--- src/rtl/cic_interpolator_pkg.sv ---
// Shared CIC defaults and accumulator sizing.
// Used by both the interpolator and the decimator so the two ends agree.
package cic_interpolator_pkg;

  localparam int CIC_NUM_STAGES = 4;
  localparam int CIC_STG_GSZ    = 8;

  function automatic int cic_acc_width(
    input int isz,
    input int n,
    input int g
  );
    return isz + n * g;
  endfunction

endpackage

--- src/rtl/cic_sat_shift.sv ---
// Arithmetic right shift of the accumulator, then clip to the
// signed output range with a saturation flag.
module cic_sat_shift
  import cic_interpolator_pkg::*;
#(
  parameter int ASZ   = 56,
  parameter int OSZ   = 16,
  parameter int SHIFT = 32
) (
  input  logic signed [ASZ-1:0] din,
  output logic signed [OSZ-1:0] dout,
  output logic                  sat
);

  localparam logic signed [ASZ-1:0] MAXV =
    $signed({{(ASZ-OSZ+1){1'b0}}, {(OSZ-1){1'b1}}});
  localparam logic signed [ASZ-1:0] MINV =
    $signed({{(ASZ-OSZ+1){1'b1}}, {(OSZ-1){1'b0}}});

  logic signed [ASZ-1:0] s;

  assign s = din >>> SHIFT;

  always_comb begin
    dout = s[OSZ-1:0];
    sat  = 1'b0;
    if (s > MAXV) begin
      dout = {1'b0, {(OSZ-1){1'b1}}};
      sat  = 1'b1;
    end else if (s < MINV) begin
      dout = {1'b1, {(OSZ-1){1'b0}}};
      sat  = 1'b1;
    end
  end

endmodule

--- src/rtl/cic_interpolator.sv ---
// CIC interpolator: low-rate combs, zero-stuff, clk-rate integrators,
// then scaled and saturated output register.
module cic_interpolator
  import cic_interpolator_pkg::*;
#(
  parameter int NUM_STAGES = CIC_NUM_STAGES,
  parameter int STG_GSZ    = CIC_STG_GSZ,
  parameter int ISZ        = 24,
  parameter int OSZ        = 16,
  parameter int SHIFT      = (NUM_STAGES-1)*STG_GSZ + (ISZ-OSZ)
) (
  input  logic                  clk,
  input  logic                  reset,
  input  logic                  in_clk,
  input  logic signed [ISZ-1:0] in,
  output logic signed [OSZ-1:0] out,
  output logic                  out_valid,
  output logic                  out_sat,
  output logic                  in_overrun
);

  localparam int ASZ = cic_acc_width(ISZ, NUM_STAGES, STG_GSZ);

  logic [NUM_STAGES:0]   comb_ena;
  logic signed [ASZ-1:0] comb_diff [NUM_STAGES+1];
  logic signed [ASZ-1:0] comb_dly  [NUM_STAGES];
  logic signed [ASZ-1:0] integ     [NUM_STAGES];
  logic signed [ASZ-1:0] stuffed;
  logic signed [OSZ-1:0] sat_out;
  logic                  sat_flag;
  logic                  vld0;

  always_ff @(posedge clk) begin
    if (reset) begin
      comb_ena     <= '0;
      comb_diff[0] <= '0;
    end else begin
      comb_ena <= {comb_ena[NUM_STAGES-1:0], in_clk};
      if (in_clk)
        comb_diff[0] <= {{(ASZ-ISZ){in[ISZ-1]}}, in};
    end
  end

  for (genvar j = 1; j <= NUM_STAGES; j++) begin : g_comb
    always_ff @(posedge clk) begin
      if (reset)
        comb_diff[j] <= '0;
      else if (comb_ena[j-1])
        comb_diff[j] <= comb_diff[j-1] - comb_dly[j-1];
    end
  end

  // Each delay holds the previous sample seen by its stage.
  for (genvar j = 0; j < NUM_STAGES; j++) begin : g_dly
    logic en;
    if (j == 0) begin : g_en0
      assign en = in_clk;
    end else begin : g_enn
      assign en = comb_ena[j-1];
    end
    always_ff @(posedge clk) begin
      if (reset)
        comb_dly[j] <= '0;
      else if (en)
        comb_dly[j] <= comb_diff[j];
    end
  end

  assign stuffed = comb_ena[NUM_STAGES] ?
                   comb_diff[NUM_STAGES] : '0;

  for (genvar i = 0; i < NUM_STAGES; i++) begin : g_int
    logic signed [ASZ-1:0] add;
    if (i == 0) begin : g_a0
      assign add = stuffed;
    end else begin : g_an
      assign add = integ[i-1];
    end
    always_ff @(posedge clk) begin
      if (reset)
        integ[i] <= '0;
      else
        integ[i] <= integ[i] + add;
    end
  end

  cic_sat_shift #(
    .ASZ   (ASZ),
    .OSZ   (OSZ),
    .SHIFT (SHIFT)
  ) u_sat (
    .din  (integ[NUM_STAGES-1]),
    .dout (sat_out),
    .sat  (sat_flag)
  );

  always_ff @(posedge clk) begin
    if (reset) begin
      out       <= '0;
      out_sat   <= 1'b0;
      vld0      <= 1'b0;
      out_valid <= 1'b0;
    end else begin
      out       <= sat_out;
      out_sat   <= sat_flag;
      vld0      <= 1'b1;
      out_valid <= vld0;
    end
  end

  always_ff @(posedge clk) begin
    if (reset)
      in_overrun <= 1'b0;
    else if (in_clk && |comb_ena[NUM_STAGES-1:0])
      in_overrun <= 1'b1;
  end

endmodule

--- config.mk ---
export PLATFORM = ihp-sg13g2
export DESIGN_NAME = cic_interpolator
export DESIGN_NICKNAME = d
export VERILOG_FILES = /design/src/rtl/cic_interpolator_pkg.sv /design/src/rtl/cic_sat_shift.sv /design/src/rtl/cic_interpolator.sv
export SDC_FILE = /design/constraint.sdc
export NUM_CORES = 2
export LEC_CHECK = 0
export ABC_AREA = 1
export CORE_ASPECT_RATIO = 0.75
export CORE_MARGIN = 30
export CORE_UTILIZATION = 53
export CTS_CLUSTER_SIZE = 7
export DETAILED_ROUTE_END_ITERATION = 10
export DONT_BUFFER_PORTS = 1
export PLACE_DENSITY = 0.68
export SLEW_MARGIN = 15
export SYNTH_ARGS = -nofsm -noshare
export SYNTH_HDL_FRONTEND = slang
export SYNTH_SLANG_ARGS = --single-unit
--- constraint.sdc ---
create_clock -name clk -period 3.05 [get_ports clk]
set_input_delay 0.4575 -clock clk [delete_from_list [all_inputs] [get_ports clk]]
set_output_delay 0.4575 -clock clk [all_outputs]
set_load 0.02 [all_outputs]
# --- Word level (Yosys, flattened, before mapping) ---
# Memories as Yosys holds them, arrays and structs flattened.
# Cells that the tools add are included.
word_totals:
  n_memories: 3
  ram_bits: 728
  reg_bits: 25
op_classes:
  bitwise_logic: 13
  order_cmp: 2
  reduce_logical: 3
  n_addsub: 8
  mux: 36
memory_table:
  columns: ["name", "words", "width", "rd", "rd_ports_with_merged_regs", "write_ports", "line", "source"]
  rows:
  - ["comb_diff", 5, 56, 5, 0, 5, "cic_interpolator.sv:25", "logic signed [ASZ-1:0] comb_diff [NUM_STAGES+1];"]
  - ["comb_dly", 4, 56, 4, 0, 4, "cic_interpolator.sv:26", "logic signed [ASZ-1:0] comb_dly [NUM_STAGES];"]
  - ["integ", 4, 56, 4, 0, 4, "cic_interpolator.sv:27", "logic signed [ASZ-1:0] integ [NUM_STAGES];"]
ops:
  columns: ["cell", "n"]
  rows:
  - ["$mux 56", 14]
  - ["$add 56x56->56", 4]
  - ["$sub 56x56->56", 4]
  - ["$gt 24x16->1 const B", 1]
  - ["$lt 24x16->1 const B", 1]
  - ["$mux 1", 20]
  - ["$mux 16", 1]
  - ["$mux 15", 1]
  - ["$or 1x1->1", 13]
  - ["$reduce_or 4->1", 1]
  - ["$reduce_or 2->1", 1]
  - ["$logic_and 1x1->1", 1]

# --- Logic depth before layout (Yosys ltp) ---
depth:
  depth_word: 4
  mapped_depth: 42
  depth_no_buf: 41

# --- By module ---
# Synthesis repeated with hierarchy kept, for this count alone.
unflattened:
  cells_unflattened: 5889
  area_unflattened_um2: 74384.5
modules_own_cells:
  columns: ["mod", "n_inst", "area_per_inst_um2", "cells_per_inst", "seq_area_each_um2"]
  rows:
  - ["cic_interpolator", 1, 73901.8, 5838, 30716.0]
  - ["cic_sat_shift", 1, 482.6, 51, 0.0]

# --- Least setup slack after synthesis ---
# Ideal clock, no wire load.
synth_path:
  path_type: "register -> register"
  from: "memory integ[1][0] (netlist: integ[0][56])"
  to: "memory integ[1][55] (netlist: integ[0][111])"
  path_stages_with_launch: 39
  synth_period_minus_slack_ps: 2672
  t_required_ps: 2932
  path_buffers: 2
  setup_ps: 118
  path_slack_ps: 378
  t_arrival_ps: 2554
  path_cell_list: "dfrbpq_1 > buf_8 > nand2_1 > o21ai_1 > inv_2 > a21oi_2 > nand2_2 > a22oi_1 > nand2b_2 > nand2_2 > nand3_1 > nand2b_1 > nand4_1 > nand2b_2 > nand3_1 > nand2_1 > nand2_2 > nand2_2 > (+3 left out) > nand2b_2 > nand2_2 > nand2b_2 > buf_4 > nand3_1 > nand2_2 > nand2_2 > nand2_2 > nand3_1 > nand2_2 > nand2_1 > nand2_2 > nand2_2 > nand2b_2 > nand2_1 > nand2_1 > xnor2_1 > nor2_1"
synth_lines:
  columns: ["element", "line"]
  rows:
  - ["start, declared", "cic_interpolator.sv:27"]

==> results.sh <==
export IMPL_status="finished with violations"
export IMPL_violations="fanout limit, setup timing"
export IMPL_layout_commonest_cell="inv_1"
export IMPL_mostFrequentLayoutCells="956 x inv_1, 894 x nor2_1, 787 x nand2_1"
export IMPL_pin_count=46
export IMPL_grt_pass1_wl_um=207200
export IMPL_avgSynthCellArea_sq_um=12.49
export IMPL_core_sq_um=138500
export IMPL_grt_pass1_vias=36200
export IMPL_synthMuxAreaShare=0
export IMPL_overflow=0
export IMPL_cpMostUsedCell="buf_1"
export IMPL_rows=85
export IMPL_final_hold_violation_count=0
export IMPL_port_buffer_count=0
export IMPL_crit_path_end="integ[0][59]"
export IMPL_cp_slowest_cell="dfrbpq_2"
export IMPL_layout_drive_gt1_share=0.09308
export IMPL_clockBufferDepth=3
export IMPL_finalCritPeriodShare=1.053
export IMPL_critPathRequiredTime_ps=3280
export IMPL_grt_max_degree=54
export IMPL_period_minus_slack_ps=3211
export IMPL_clock_latency_ps=350
export IMPL_wl_um=129200
export IMPL_hpwl_um=97750
export IMPL_finalNonFillerCells=7037
export IMPL_worstRegToRegCells=40
export IMPL_synth_warnings=1
export IMPL_cts_root_buf="buf_16"
export IMPL_cts_buffers=107
export IMPL_worst_setup_path_type="reg -> reg"
export IMPL_dr_wl_metal3_um=59620
export IMPL_viasPerCell=5.242
export IMPL_ff2ff_setup_slack_ps=-160
export IMPL_drt_pre_antenna_iters=7
export IMPL_syn_area_sq_um=73940
export IMPL_drt_iter0_markers=1368
export IMPL_place_ws_ps=-116.1
export IMPL_leakagePower_nw=3634
export IMPL_timing_hold_ws_ps=213.8
export IMPL_antenna_cells=0
export IMPL_dieHeight_um=383.5
export IMPL_drc=0
export IMPL_n_tap_cell=0
export IMPL_clkTransAtPathRegs_ps=20
export IMPL_maxCapViolCount=0
export IMPL_drt_wirelength_per_cell_um=18.36
export IMPL_slowest_delay_ps=200
export IMPL_ys_ff_latch=627
export IMPL_ys_types=36
export IMPL_die_area_sq_um=188400
export IMPL_cp_depth=40
export IMPL_path_max_fanout=3
export IMPL_r2r_end="integ[0][59]"
export IMPL_cts_hold_buf=0
export IMPL_worstMarginPinSlew_ps=418.1
export IMPL_slew_viol_final=0
export IMPL_wl_metal2_um=66790
export IMPL_cts_tree="built"
export IMPL_fmax_mhz=311.5
export IMPL_p_per_area_nw_per_um2=253.7
export IMPL_gr_usage_all_layers=0.08543
export IMPL_cp_num_buf_inv=35
export IMPL_synth_comb_area_leader="simple AND/OR/NAND/NOR gates"
export IMPL_critPathTopFamily="buffers and inverters"
export IMPL_yosys_area_share_simple=0.2957
export IMPL_synth_compound_area_frac=0.1665
export IMPL_r2r_start="integ[0][56]"
export IMPL_antenna_found_initial=0
export IMPL_endpoint_kind="flip-flop"
export IMPL_hold_class="in -> reg"
export IMPL_top_layer="Metal5"
export IMPL_vias=36890
export IMPL_dp_cells=6568
export IMPL_postRouteAntennaNets=0
export IMPL_fanout_violations=1
export IMPL_die_w_um=491.3
export IMPL_rsz0062_at_grt="yes"
export IMPL_initial_utilization=0.5339
export IMPL_vdd_drop_max_uv=11940
export IMPL_finalSetupTns_ps=-160.8
export IMPL_gp_routability_congestion=0.4602
export IMPL_utilization=0.6246
export IMPL_clock_skew_ps=10.64
export IMPL_setup_viol_count_final=1
export IMPL_htree_levels=4
export IMPL_routed_wl_metal4_um=2662
export IMPL_cp_start_kind="flip-flop"
export IMPL_synthToLayoutAreaGrowth_pct=16.99
export IMPL_syn_instance_count=5920
export IMPL_nNetsFinal=7059
export IMPL_setup_slack_ps=-160.8
export IMPL_startpoint="integ[0][56]"
export IMPL_synth_xor_area_share=0.02140
export IMPL_cts_sinks=627
export IMPL_slew_headroom=0.8333
export IMPL_synth_seq_area_share=0.4154
export IMPL_cp_arrival_ps=3440
==> worst min-delay path by stage <==
stage	slack [ps]	endpoint	start	depth (start not counted)
6_report	210	comb_diff[0][11]	in[11]	2
4_1_cts	120	comb_diff[0][11]	in[11]	2
3_5_place_dp	250	out_valid	vld0	1
2_1_floorplan	240	out_valid	vld0	1
3_3_place_gp	250	out_valid	vld0	1
5_1_grt	110	comb_diff[0][11]	in[11]	2
==> state kept, by name, indices dropped and copies added, names as in the netlist <==
name        flops
out_valid       1
out_sat         1
vld0            1
comb_dly      161
integ         224
comb_ena        5
out            16
in_overrun      1
comb_diff     217
==> power by group <==
| part | switching [W] | internal (W) |
|---|---|---|
| Sequential | 0.0000758 | 0.0114 |
| Clock | 0.00261 | 0.00539 |
| Combinational | 0.00154 | 0.000931 |
| Total | 0.00423 | 0.0177 |
==> kinds of logic after synthesis <==
kind of cell	Yosys count
AO/OA/AOI/OAI	1320
XOR/XNOR	109
buffers and inverters	1166
flip-flops	627
other	1
AND/OR/NAND/NOR	2697
==> Yosys cell counts <==
library cell | n | area share
inv_1 | 961 | 0.071
nand2_1 | 923 | 0.091
nor2_1 | 908 | 0.089
o21ai_1 | 647 | 0.079
dfrbpq_1 | 627 | 0.42
a21oi_1 | 601 | 0.074
nand2_2 | 244 | 0.036
nand3_1 | 192 | 0.024
buf_1 | 144 | 0.014
nor2b_1 | 124 | 0.015
nand2b_1 | 85 | 0.010
and2_1 | 83 | 0.010
xnor2_1 | 69 | 0.014
nor3_1 | 62 | 0.0076
xor2_1 | 40 | 0.0079
a221oi_1 | 31 | 0.0061
a21o_1 | 22 | 0.0038
nand2b_2 | 22 | 0.0043
inv_2 | 18 | 0.0018
a21oi_2 | 15 | 0.0029
and3_1 | 13 | 0.0022
buf_8 | 13 | 0.0041
buf_16 | 12 | 0.0074
nand3b_1 | 11 | 0.0019
buf_2 | 10 | 0.0012
nor2b_2 | 7 | 0.0012
buf_4 | 5 | 0.00098
nor2_2 | 5 | 0.00074
a22oi_1 | 4 | 0.00059
nand4_1 | 4 | 0.00059
nor4_1 | 4 | 0.00059
or2_1 | 4 | 0.00049
or2_2 | 4 | 0.00059
inv_4 | 3 | 0.00044
nor3_2 | 2 | 0.00044
tiehi | 1 | 0.000098
==> stage by stage <==
stage	total power, W	area (sq um)
after floorplan	0.01326	78480
after global placement	0.01366	77960
after detailed placement	0.01371	77960
after CTS	0.02178	83440
after global routing	0.02269	86500
final	0.02195	86500
==> final cells by class <==
cell class / count / area, sq um
Inverter: 982 / 5407
Clock buffer: 114 / 5149
Sequential cell: 627 / 30750
Timing Repair Buffer: 561 / 4284
Tie cell: 627 / 4551
Fill cell: 7620 / 51990
Multi-Input combinational cell: 4126 / 36360
==> timing repair <==
item / in CTS / in global routing
setup buffers: 41 / 328
cloned: 0 / 0
pin swaps: 7 / 71
endpoints found under the setup margin: 39 / 132
resized for setup: 6 / 207
==> per-layer routing <==
layer	track usage	up-vias
Metal5	0	-
Metal4	0.0005705	9
Metal3	0.1516	478
Metal2	0.1930	15690
Metal1	-	20720
No activity file was read; power rests on OpenSTA's default activity.
